--- src/rtl/dmem_arb_pkg.sv ---
// Shared types and constants for the two-requester data-memory arbiter.
package dmem_arb_pkg;

    typedef enum logic [1:0] {
        IDLE  = 2'd0,
        ISSUE = 2'd1,
        WAIT  = 2'd2
    } state_t;

    typedef enum logic {
        OWN_A = 1'b0,
        OWN_B = 1'b1
    } owner_t;

    // Consecutive grants a locking owner may take before it is forced to yield.
    localparam int LOCK_MAX   = 8;

    // Supported memory read latency, in clock cycles.
    localparam int RD_LAT_MIN = 1;
    localparam int RD_LAT_MAX = 3;

endpackage

--- src/rtl/rr_pick2.sv ---
// Two-way round-robin picker: on a tie, the requester not served last wins.
module rr_pick2
    import dmem_arb_pkg::*;
(
    input  logic   req_a,
    input  logic   req_b,
    input  owner_t last,
    output logic   win_valid,
    output owner_t win
);

    // Single requester wins outright; a tie goes to whoever was not served last.
    always_comb begin
        win_valid = req_a | req_b;
        win       = OWN_A;
        if (req_a && req_b)
            win = (last == OWN_A) ? OWN_B : OWN_A;
        else if (req_b)
            win = OWN_B;
    end

endmodule

--- src/rtl/dmem_arbiter.sv ---
// Arbiter sharing one data-memory port between requester A (CPU) and B.
// Optional feature: define DMEM_ARB_LOCK_EN to add a_lock/b_lock, letting the
// current owner keep the port for up to LOCK_MAX consecutive grants.
module dmem_arbiter
    import dmem_arb_pkg::*;
#(
    parameter int AW     = 32,
    parameter int DW     = 32,
    parameter int RD_LAT = 1
) (
    input  logic          clock,
    input  logic          clr,
    input  logic          a_req,
    input  logic          a_we,
    input  logic [AW-1:0] a_addr,
    input  logic [DW-1:0] a_wdata,
    input  logic          b_req,
    input  logic          b_we,
    input  logic [AW-1:0] b_addr,
    input  logic [DW-1:0] b_wdata,
`ifdef DMEM_ARB_LOCK_EN
    input  logic          a_lock,
    input  logic          b_lock,
`endif
    output logic          a_gnt,
    output logic          b_gnt,
    output logic          a_rvalid,
    output logic          b_rvalid,
    output logic [DW-1:0] a_rdata,
    output logic [DW-1:0] b_rdata,
    output logic [AW-1:0] m_addr,
    output logic [DW-1:0] m_datain,
    output logic          m_we,
    input  logic [DW-1:0] m_dataout
);

    // Out-of-range latencies are clamped so the wait counter stays 2 bits wide.
    localparam int LAT = (RD_LAT < RD_LAT_MIN) ? RD_LAT_MIN :
                         (RD_LAT > RD_LAT_MAX) ? RD_LAT_MAX : RD_LAT;
    localparam logic [1:0] LAT_LAST = 2'(LAT - 1);

    state_t        state, state_nxt;
    owner_t        owner;          // current owner, doubles as last-served pointer
    owner_t        pick_win;
    owner_t        sel_own;
    logic          pick_valid;
    logic          capture;
    logic          rd_done;
    logic          cap_we;
    logic [AW-1:0] cap_addr;
    logic [DW-1:0] cap_wdata;
    logic [1:0]    wait_cnt;

    rr_pick2 u_pick (
        .req_a     (a_req),
        .req_b     (b_req),
        .last      (owner),
        .win_valid (pick_valid),
        .win       (pick_win)
    );

`ifdef DMEM_ARB_LOCK_EN
    logic [3:0] cons_cnt;   // consecutive captures by the same owner, saturating
    logic       lock_hold;  // owner finished while locked and still requesting
    logic       xact_done;
    logic       own_lock;
    logic       own_req;

    // A held lock overrides round-robin only while the owner is still asking.
    always_comb begin
        own_lock  = (owner == OWN_A) ? a_lock : b_lock;
        own_req   = (owner == OWN_A) ? a_req  : b_req;
        xact_done = ((state == ISSUE) && cap_we) || rd_done;
        sel_own   = (lock_hold && own_req) ? owner : pick_win;
    end

    // Track consecutive grants and latch the lock decision at transaction end.
    always_ff @(posedge clock or posedge clr) begin
        if (clr) begin
            cons_cnt  <= 4'd0;
            lock_hold <= 1'b0;
        end else begin
            if (capture) begin
                if (sel_own != owner)
                    cons_cnt <= 4'd1;
                else if (cons_cnt < 4'(LOCK_MAX))
                    cons_cnt <= cons_cnt + 4'd1;
            end
            if (xact_done)
                lock_hold <= own_lock && own_req && (cons_cnt < 4'(LOCK_MAX));
            else if (capture)
                lock_hold <= 1'b0;
        end
    end
`else
    assign sel_own = pick_win;
`endif

    // State register.
    always_ff @(posedge clock or posedge clr) begin
        if (clr)
            state <= IDLE;
        else
            state <= state_nxt;
    end

    // Next-state and per-state strobes; memory write and grants only in ISSUE.
    always_comb begin
        state_nxt = state;
        capture   = 1'b0;
        rd_done   = 1'b0;
        a_gnt     = 1'b0;
        b_gnt     = 1'b0;
        m_we      = 1'b0;
        case (state)
            IDLE: begin
                if (pick_valid) begin
                    capture   = 1'b1;
                    state_nxt = ISSUE;
                end
            end
            ISSUE: begin
                m_we      = cap_we;
                a_gnt     = (owner == OWN_A);
                b_gnt     = (owner == OWN_B);
                state_nxt = cap_we ? IDLE : WAIT;
            end
            WAIT: begin
                if (wait_cnt == LAT_LAST) begin
                    rd_done   = 1'b1;
                    state_nxt = IDLE;
                end
            end
            default: state_nxt = IDLE;
        endcase
    end

    // Capture the winner's operands, count read latency, return read data.
    always_ff @(posedge clock or posedge clr) begin
        if (clr) begin
            owner     <= OWN_B;
            cap_we    <= 1'b0;
            cap_addr  <= '0;
            cap_wdata <= '0;
            wait_cnt  <= 2'd0;
            a_rdata   <= '0;
            b_rdata   <= '0;
            a_rvalid  <= 1'b0;
            b_rvalid  <= 1'b0;
        end else begin
            a_rvalid <= 1'b0;
            b_rvalid <= 1'b0;
            if (capture) begin
                owner     <= sel_own;
                cap_we    <= (sel_own == OWN_A) ? a_we    : b_we;
                cap_addr  <= (sel_own == OWN_A) ? a_addr  : b_addr;
                cap_wdata <= (sel_own == OWN_A) ? a_wdata : b_wdata;
                wait_cnt  <= 2'd0;
            end else if (state == WAIT) begin
                wait_cnt <= wait_cnt + 2'd1;
            end
            if (rd_done) begin
                if (owner == OWN_A) begin
                    a_rdata  <= m_dataout;
                    a_rvalid <= 1'b1;
                end else begin
                    b_rdata  <= m_dataout;
                    b_rvalid <= 1'b1;
                end
            end
        end
    end

    // Captured operands stay on the memory port until the next capture.
    assign m_addr   = cap_addr;
    assign m_datain = cap_wdata;

endmodule

--- config.mk ---
export PLATFORM = ihp-sg13g2
export DESIGN_NAME = dmem_arbiter
export DESIGN_NICKNAME = d
export VERILOG_FILES = /design/src/rtl/dmem_arb_pkg.sv /design/src/rtl/rr_pick2.sv /design/src/rtl/dmem_arbiter.sv
export SDC_FILE = /design/constraint.sdc
export NUM_CORES = 1
export LEC_CHECK = 0
export BUFFER_PORTS_ARGS = -buffer_cell sg13g2_buf_4
export CORE_MARGIN = 20
export CORE_UTILIZATION = 30
export CTS_CLUSTER_DIAMETER = 150
export DETAILED_ROUTE_END_ITERATION = 8
export GPL_ROUTABILITY_DRIVEN = 0
export REMOVE_ABC_BUFFERS = 1
export SYNTH_ARGS = -nofsm -noshare
export SYNTH_HDL_FRONTEND = slang
export SYNTH_HIERARCHICAL = 1
export SYNTH_SLANG_ARGS = --single-unit
--- constraint.sdc ---
create_clock -name clock -period 3.3 [get_ports clock]
set_input_delay 0.165 -clock clock [delete_from_list [all_inputs] [get_ports clock]]
set_output_delay 0.165 -clock clock [all_outputs]
set_load 0.1 [all_outputs]
Word level (Yosys, flattened, before mapping) --
Cells that the tools add are included.
Storage, ports and cells: register bits 136, input port bits 166, output and inout port bits 133, word-level logic and storage cells 46
Cells by class: add/subtract/negate cells 1, equality and inequality tests 4, muxes and demuxes 22, bitwise logic cells 2, reductions and logical operators 7
Operators by type and width (count):
- two-way mux 32 bit | 2
- two-way mux 1 bit | 14
- two-way mux 2 bit | 5
- case mux 2 bit (3 select lines) | 1
- AND reduction 2 bit | 3
- logical NOT 2 bit | 2
- != test 2 bit (second input constant) | 2
- adder 2 x 1 -> 2 bit (second input constant) | 1
- equality test 2 x 1 -> 1 bit (second input constant) | 1
- equality test 2 bit (second input constant) | 1
- nonzero test 2 bit | 1
- logical AND 1 bit | 1
- inverter 1 bit | 1
- OR 1 bit | 1

Longest topological paths before layout --
Gate-level depths: netlist of the first run.
depth in word-level cells 4, depth in mapped cells 7

By module --
The synthesis of the first run kept the hierarchy.
Modules (own cells, without submodules):
- dmem_arbiter | instances 1, cells an instance 381, area each 10951.7 um^2, seq. area each 6662.5 um^2
- rr_pick2 | instances 1, cells an instance 3, area each 23.6 um^2, seq. area each 0.0 um^2

Worst setup path after synthesis of the first run --
No wires, ideal clock.
path kind flip-flop to output port, from register state[0], to output port a_gnt, arrival time 0.981 ns, data required time 3.135 ns, path slack 2.154 ns, stages on the path, launching flop included 4, cell sequence dfrbpq_1 -> buf_16 -> nand2_1 -> nor2_1
On the way: longest elaborated chain between the ends 2
Ends and longest elaborated chain:
- from (decl) | line dmem_arbiter.sv:42 | state_t state, state_nxt;
- from (signal assigned) | line dmem_arbiter.sv:104 | state <= state_nxt;
- equality test 2 x 1 -> 1 bit | line dmem_arbiter.sv:115 | case (state)
- two-way mux 1 bit | line dmem_arbiter.sv:115
- to (decl) | line dmem_arbiter.sv:25 | output logic a_gnt,
Every way passes these cells.

Worst setup path in the final report of the first run --
from register owner, to register cap_addr[3] (netlist: m_addr[3])
On the way: longest elaborated chain between the ends 3
Ends and longest elaborated chain:
- from (decl) | line dmem_arbiter.sv:43 | owner_t owner;
- from (signal assigned) | line dmem_arbiter.sv:154 | owner <= sel_own;
- two-way mux 1 bit | line rr_pick2.sv:17 | win = (last == OWN_A) ? OWN_B : OWN_A;
- two-way mux 1 bit | line rr_pick2.sv:16 | if (req_a && req_b)
- net pick_win | line dmem_arbiter.sv:44 | owner_t pick_win;
- two-way mux 32 bit | line dmem_arbiter.sv:156 | cap_addr <= (sel_own == OWN_A) ? a_addr : b_addr;
- to (signal assigned) | line dmem_arbiter.sv:156
- to (decl) | line dmem_arbiter.sv:50 | logic [AW-1:0] cap_addr;
The timed path passes the listed nets, and every way through them passes these cells. A chain may end at the register's enable or synchronous reset.

==> results of run 1 <==
## layout make-up
cell class | count | area [µm²]
repair buffers | 379 | 5210
inverters | 7 | 38.1
multi-input cells | 216 | 3770
flip-flops and latches | 136 | 6660
clock inverters | 8 | 43.5
clock buffers | 49 | 1500
fillers | 1851 | 18200
## placed cells by master (no fill, tap or decap)
| master | count |
|---|---|
| nand3_1 | 1 |
| nor3_2 | 1 |
| nor4_2 | 1 |
| nor2_1 | 4 |
| or2_1 | 1 |
| buf_1 | 46 |
| a21oi_1 | 1 |
| mux2_2 | 3 |
| inv_1 | 15 |
| buf_2 | 3 |
| nor2b_2 | 1 |
| nand2_1 | 1 |
| dfrbpq_1 | 136 |
| buf_8 | 33 |
| and3_1 | 1 |
| dlygate4sd3_1 | 32 |
| o21ai_1 | 5 |
| mux2_1 | 193 |
| buf_4 | 298 |
| buf_16 | 16 |
| nand2b_2 | 1 |
| nand2b_1 | 2 |
## cell families after synthesis
kind of cell	count (synthesis)	synth area share (%)
buffers and inverters	32	4.98
multiplexers	196	32.5
AND/OR/NAND/NOR	14	1.37
flip-flops	136	60.7
AO/OA/AOI/OAI	6	0.496
## per-stage QoR
stage,std cells,hold slack (ps),worst slack (ps)
5_1_grt,795,61.3,1350
4_1_cts,795,65.2,1490
3_5_place_dp,706,310,1480
3_3_place_gp,706,297,1570
2_1_floorplan,359,268,377
6_report,795,89.4,1490
## worst max-delay path, stage by stage, from the launching register on
cell	delay [ps]
dfrbpq_1	230
inv_1	60
a21oi_1	370
buf_1	270
buf_1	190
buf_1	240
mux2_1	220
mux2_1	110
## routing by layer
| layer | vias up | wire length, µm |
|---|---|---|
| Metal1 | 2297 | - |
| Metal2 | 1995 | 14100 |
| Metal3 | 12 | 15000 |
| Metal4 | 0 | 61 |
| Metal5 | - | 0 |
## worst paths after layout
kind | startpoint | to | slack, ps
hold reg to reg | cap_we | state[1] | 300
hold / removal | b_wdata[20] | m_datain[20] | 90
min in group asynchronous | clr | m_datain[0] | 120
max in group asynchronous | clr | m_addr[2] | 2170
setup / recovery | owner | m_addr[3] | 1490
setup reg to reg | owner | m_addr[3] | 1490
## sequential cells by signal (all words and copies together), names as in the netlist, 2 cells and up
name / count
a_rdata: 32
b_rdata: 32
m_addr: 32
m_datain: 32
state: 2
wait_cnt: 2
## repair_timing
item                      4_1_cts  5_1_grt
hold buffers                   32        0
gates resized for setup         0        0
hold endpoints to repair       61        0
## power groups by stage
stage               sequential, mW  combinational (mW)  clock, mW
finish                        3.69                4.96       2.04
global route                  3.76                5.13       2.16
CTS                           3.70                5.00       2.07
detailed placement            3.70                4.98          0
global placement              3.69                4.95          0
floorplan                     6.27                1.10          0
==> reports/metrics.yaml, run 1 <==
critical_path:
  endpoint_kind: "flip-flop"
  startpoint_type: "flip-flop"
  worstPathRequired_ps: 3550
  worstSetupPathType: "flip-flop to flip-flop"
  arrival_ps: 2050
  r2r_cells: 7
  crit_fanout: 8
timing:
  worst-slew-pin-transition_ps: 527
  setup_viol: 0
  rsz0062_at_grt: "no"
  drv_fanout: 1
  fmax_mhz: 553
  finClkSkew_ps: 4.69
  relSlewSlack_pct: 79.0
  tns_ps: 0
  period_minus_slack_ps: 1810
  final-hold-violation-count: 0
  timing.final.crit_share_pct: 54.8
  slew_violations: 0
status:
  status: "complete, but fails checks"
  violations: "max-fanout violations"
floorplanning:
  io_pins: 299
  die_w_um: 231
  fp.dieH_um: 231
  rows: 49
  dieArea_um2: 53500
  start_util_pct: 31.0
  core-area_um2: 35400
  tap_cells: 0
final_layout:
  diodes: 0
  drive_above_1_share_pct: 44.9
  syn_to_final_growth_pct: 56.9
  fin_nets: 955
  fin_util_pct: 48.7
  fin_area_um2: 17200
synthesis:
  synth_seq_area_share_pct: 60.7
  yosys.area.top_type: "dfrbpq_1"
  synth_top_area_share_pct: 60.7
  synth.most_common_cell: "mux2_1"
  ys_top_cells_by_count: "193 x mux2_1, 136 x dfrbpq_1, 9 x buf_4"
  synthDistinctLibCells: 20
  synth_cells: 384
  ys_seq_elements: 136
  yosys_most_used_dff: "dfrbpq_1"
  avgSynthCellArea_um2: 28.6
  synth.area.top_cells: "dfrbpq_1 61%, mux2_1 32%, buf_16 1.7%, buf_8 1.3%, buf_4 1.2%"
  ys_warn_count: 4
  synth_area_um2: 11000
power:
  power_density_nw_per_um2: 621
  leakage_nw: 1330
  p_sw_share_pct: 40.4
  p_comb_share_pct: 46.4
  p_sw_mw: 4.32
  p_total_mw: 10.7
  power_frac_seq_pct: 34.5
  power.internal_mw: 6.37
  clockPowerShare_pct: 19.1
  ir_drop_mv: 6.17
clock_network:
  clock-sinks: 136
  insertion_delay_ps: 370
  clk_pin_slew_ps: 30
  clockBufferDepth: 3
  cts_root_buf: "buf_8"
  cts_buffers: 49
  post-cts-setup-buffers: 0
  h-tree-depth: 5
  cts_tree: "done"
detailed_routing:
  ant_nets: 0
  vias_per_cell: 5.41
  first_iter_violations: 129
  vias: 4304
  drc_errors: 0
  drt-pass1-iter-count: 4
  drt_wl_total_um: 29200
  wire_per_inst_um: 36.7
global_route:
  use_metal4_pct: 0
  grt_max_degree: 17
  grt_util_metal3_pct: 13.3
  grt_overflow_total: 0
  grtUsagemetal2_pct: 16.0
  gr-max-usage-layer: "Metal2"
  grtUsageTotal_pct: 7.29
  grt_pass1_vias: 5146
  grt_pass1_wl_um: 42600
  antenna_found_initial: 0
hold_path:
  hold_path_depth: 3
  hold_class: "primary input to flip-flop"
flow_run:
  maxCapViolations: 0
placement:
  dpl_cell_area_um2: 15200
  io_buffers: 298
  dp_hpwl_um: 23600
No activity file was read; power rests on OpenSTA's default activity.
==> run 2, diff against run 1 <==
- clock period: 3.3 -> 1.69 ns (I/O delays scaled with it)
==> run 2 against run 1 <==
Against the previous run: the run still ends with max-fanout violations unresolved; first-iteration DRC count rose by 21%; clock power rose by 96%; routed wire length rose by 9.0%; worst setup slack got worse by 1500 ps; critical path depth rose by 1; die area did not move; sequential cell count did not move; critical path type unchanged; critical endpoint is now m_addr[22].
==> reports/metrics.yaml, run 2 (same netlist as run 1, synthesis figures left out) <==
detailed_routing:
  wire_per_inst_um: 35.6
  drt-metal2-wl_um: 16000
  drc_errors: 0
  metal4_length_um: 511
  vias_per_cell: 5.29
  wl_metal3_um: 15300
  ant_nets: 0
  drt_wl_total_um: 31800
  drt-pass1-iter-count: 4
  first_iter_violations: 156
  vias: 4726
timing:
  period_minus_slack_ps: 1670
  worst-slew-pin-transition_ps: 358
  tns_ps: 0
  finClkSkew_ps: 25.0
  fmax_mhz: 600
  rsz0062_at_grt: "no"
  slew_violations: 0
  setup_viol: 0
  timing.final.crit_share_pct: 98.6
  final-hold-violation-count: 0
  relSlewSlack_pct: 85.7
  drv_fanout: 1
clock_network:
  cts_root_buf: "buf_8"
  clock-sinks: 136
  insertion_delay_ps: 380
  cts_buffers: 49
  h-tree-depth: 5
  clockBufferDepth: 3
  clk_pin_slew_ps: 30
  post-cts-setup-buffers: 0
  hold_buffers: 88
  cts_tree: "done"
  cts_resized: 0
power:
  p_comb_share_pct: 47.2
  p_sw_mw: 8.50
  leakage_nw: 1260
  power.internal_mw: 12.7
  power_density_nw_per_um2: 1130
  power_frac_seq_pct: 34.0
  p_sw_share_pct: 40.1
  clockPowerShare_pct: 18.8
  ir_drop_mv: 20.6
floorplanning:
  start_util_pct: 31.0
  tap_cells: 0
  die_w_um: 231
  fp.dieH_um: 231
  io_pins: 299
  rows: 49
  dieArea_um2: 53500
  core-area_um2: 35400
critical_path:
  path_buf_inv: 5
  r2r_slack_ps: 20
  startpoint_type: "flip-flop"
  slowest_delay_ps: 400
  crit_start: "owner"
  r2r_cells: 8
  crit_end: "m_addr[22]"
  cpLargestDelayFamily: "buffers and inverters"
  worstSetupPathType: "flip-flop to flip-flop"
  worstPathRequired_ps: 1960
  crit_fanout: 8
  endpoint_kind: "flip-flop"
  critical_path_depth: 8
  path_cells: "inv_1 -> a21oi_1 -> buf_8 -> buf_4 -> buf_2 -> mux2_1 -> dlygate4sd3_1 -> mux2_1"
  crit_slowest_cell: "dlygate4sd3_1"
  r2r_end: "m_addr[22]"
  reg2reg_from: "owner"
  critPathMostFrequentCell: "mux2_1"
  arrival_ps: 1930
global_route:
  grt_pass1_wl_um: 45000
  grt_overflow_total: 0
  grtUsageTotal_pct: 7.67
  antenna_found_initial: 0
  grt_max_degree: 17
  grt_pass1_vias: 5457
hold_path:
  hold_class: "primary input to flip-flop"
final_layout:
  syn_to_final_growth_pct: 71.6
  n_fill_cell: 1766
  fin_util_pct: 53.2
  fin_nets: 1053
  drive_above_1_share_pct: 41.8
  seqCellArea_um2: 6660
  multi_input_area_um2: 3770
  diodes: 0
  layout_common_cells: "304 x buf_4, 193 x mux2_1, 136 x dfrbpq_1"
  final_common_cell: "buf_4"
status:
  status: "complete, but fails checks"
  violations: "max-fanout violations"
placement:
  dp_hpwl_um: 23900
  io_buffers: 298
flow_run:
  maxCapViolations: 0
## run 2: changes by cell type in the layout (fill, tap and decap cells not counted), sizes merged
cell	change
buf	+10
dlygate4sd3	+88
## run 2: routing by layer
| metal | share of wire [%] | up-vias | GRT usage, % |
|---|---|---|---|
| Metal1 | - | 2498 | - |
| Metal2 | 50 | 2190 | 17.3 |
| Metal3 | 48 | 38 | 13.6 |
| Metal4 | 1.6 | 0 | 0.0893 |
| Metal5 | 0 | - | 0 |
## run 2: stage by stage
step	power [mW]	hold slack [ps]	std cells	cell area, µm²	setup WS, ps
3_5_place_dp	17.0	285	716	15300	364
6_report	21.2	17.5	893	18800	23.0
5_1_grt	21.9	14.4	893	18800	7.15
2_1_floorplan	14.4	214	359	10500	-1230
3_3_place_gp	16.9	283	716	15300	377
4_1_cts	21.2	0.184	861	18300	37.6
## run 2: final cells by class
type | count | area share (%)
multi-input combinational | 216 | 20.0
sequential | 136 | 35.4
inverter | 7 | 0.202
clock inverter | 8 | 0.231
clock buffer | 49 | 7.98
timing repair buffer | 477 | 36.2
## run 2: worst register-to-register path: stages (launching register included)
cell and delay [ps]:
dfrbpq_1 220, inv_1 60, a21oi_1 150, buf_8 130, buf_4 130, buf_2 160, mux2_1 210, dlygate4sd3_1 400
mux2_1 110
## run 2: worst min path at each step
stage          depth (start not counted)  slack, ps           to           from
6_report                               3         20    m_addr[6]      b_addr[6]
5_1_grt                                3         10    m_addr[6]      b_addr[6]
4_1_cts                                3        0.2   m_addr[26]     b_addr[26]
3_5_place_dp                           2        290  a_rdata[25]  m_dataout[25]
3_3_place_gp                           2        280   a_rdata[3]   m_dataout[3]
2_1_floorplan                          1        210   b_rdata[0]   m_dataout[0]
## run 2: power groups by stage
stage                     Clock (mW)  Combinational, mW  Sequential, mW
final                           3.99               10.0            7.20
after global routing            4.21               10.3            7.35
after CTS                       4.04               9.97            7.22
after detailed placement           0               9.79            7.23
after global placement             0               9.75            7.20
after floorplan                    0               2.15            12.2
==> run 3, diff against run 2 <==
- clock period: 1.69 -> 1.75 ns (I/O delays scaled with it)
==> run 3 against run 2 <==
Against the previous run: the run still ends with max-fanout violations unresolved; register-to-register slack better by 140 ps; core utilization shrank 2.8 points; count of clock-buffer cells in the layout unchanged; fmax increased by 4.8%; critical path depth fell by 2; routed wire length is 5.2% lower; die area stayed put; combinational power fell by 5%; total power is 4.3% lower; cell count is 6.5% lower; cell area fell by 5.3%; highest routed layer unchanged.
==> reports/metrics.yaml, run 3 (same netlist as run 1, synthesis figures left out) <==
global_route:
  grt_pass1_vias: 5340
  grtUsageTotal_pct: 7.44
  grt_overflow_total: 0
  grt_max_degree: 17
  antenna_found_initial: 0
  grt_pass1_wl_um: 43800
power:
  p_total_mw: 20.3
  ir_drop_mv: 13.6
  power_density_nw_per_um2: 1140
  leakage_nw: 1290
floorplanning:
  start_util_pct: 31.0
  rows: 49
  io_pins: 299
  fp.dieH_um: 231
  core-area_um2: 35400
  tap_cells: 0
  die_w_um: 231
  dieArea_um2: 53500
clock_network:
  cts_resized: 0
  h-tree-depth: 5
  cts_root_buf: "buf_8"
  clk_pin_slew_ps: 30
  insertion_delay_ps: 370
  clockBufferDepth: 3
  cts_tree: "done"
  clock-sinks: 136
  cts_buffers: 49
status:
  status: "complete, but fails checks"
  violations: "max-fanout violations"
timing:
  final-hold-violation-count: 0
  period_minus_slack_ps: 1590
  whs_ps: 18.4
  worst-slew-pin-transition_ps: 441
  setup_viol: 0
  fin_ws_ps: 159
  fmax_mhz: 629
  slew_violations: 0
  relSlewSlack_pct: 82.4
  drv_fanout: 1
  rsz0062_at_grt: "no"
  finClkSkew_ps: 7.34
  timing.final.crit_share_pct: 90.9
final_layout:
  final_common_cell: "buf_4"
  syn_to_final_growth_pct: 62.5
  drive_above_1_share_pct: 44.4
  n_fill_cell: 1881
  diodes: 0
  fin_nets: 995
  fin_area_um2: 17800
  layout_common_cells: "299 x buf_4, 193 x mux2_1, 136 x dfrbpq_1"
critical_path:
  worstPathRequired_ps: 2000
  r2r_slack_ps: 160
  r2r_cells: 6
  worstSetupPathType: "flip-flop to flip-flop"
  crit_fanout: 7
  startpoint_type: "flip-flop"
  endpoint_kind: "flip-flop"
  reg2reg_from: "owner"
  r2r_end: "m_addr[1]"
  arrival_ps: 1840
placement:
  dpl_cell_area_um2: 15300
  dp_hpwl_um: 24100
  place_ws_ps: 272
  io_buffers: 298
detailed_routing:
  drc_errors: 0
  vias_per_cell: 5.36
  ant_nets: 0
  vias: 4479
  drt-pass1-iter-count: 4
  wire_per_inst_um: 36.1
  metal4_length_um: 186
  wl_metal3_um: 15200
  first_iter_violations: 95
  drt_wl_total_um: 30100
  drt-metal2-wl_um: 14800
hold_path:
  hp-start: "b_addr[12]"
  worstHoldEndpoint: "m_addr[12]"
  hold_path_depth: 3
  hold_class: "primary input to flip-flop"
flow_run:
  maxCapViolations: 0
## run 3: report_power, final
| group | internal (mW) | switching (mW) | total [mW] |
|---|---|---|---|
| registers | 6.32 | 0.624 | 6.94 |
| logic | 3.07 | 6.43 | 9.50 |
| clock network | 2.72 | 1.12 | 3.84 |
## run 3: repair_timing
action	CTS	global route
hold endpoints to repair	79	5
setup buffers	0	0
endpoints found under the setup margin	0	0
hold buffers	52	6
## run 3: stage by stage
stage / TNS (ps) / cells / utilization [%]
6_report: 0 / 835 / 50.4
5_1_grt: 0 / 835 / 50.4
4_1_cts: 0 / 829 / 50.1
3_5_place_dp: 0 / 720 / 43.4
3_3_place_gp: 0 / 720 / 43.4
2_1_floorplan: -201450 / 359 / -
## run 3: worst max path at each step
stage,slack (ps),to,from
floorplan,-1170,cap_we,owner
global placement,320,m_addr[16],owner
detailed placement,270,m_addr[21],owner
CTS,150,m_datain[18],owner
global route,40,m_addr[1],owner
finish,160,m_addr[1],owner
## run 3: final cells by class
| class | count | area (µm²) | area share [%] |
|---|---|---|---|
| Inverter | 7 | 38.1 | 0.214 |
| Sequential cell | 136 | 6660 | 37.3 |
| Timing Repair Buffer | 419 | 5820 | 32.6 |
| Multi-Input combinational cell | 216 | 3770 | 21.1 |
| Clock inverter | 8 | 43.5 | 0.244 |
| Clock buffer | 49 | 1500 | 8.43 |
## run 3: layer usage
layer	GRT usage, %	share of wire (%)
Metal4	0	0.62
Metal3	13.4	50
Metal5	0	0
Metal2	16.6	49
## run 3: critical path, stage by stage (launching register included)
cell	delay, ps
dfrbpq_1	230
inv_1	70
a21oi_1	270
buf_2	220
mux2_1	190
dlygate4sd3_1	390
mux2_1	110
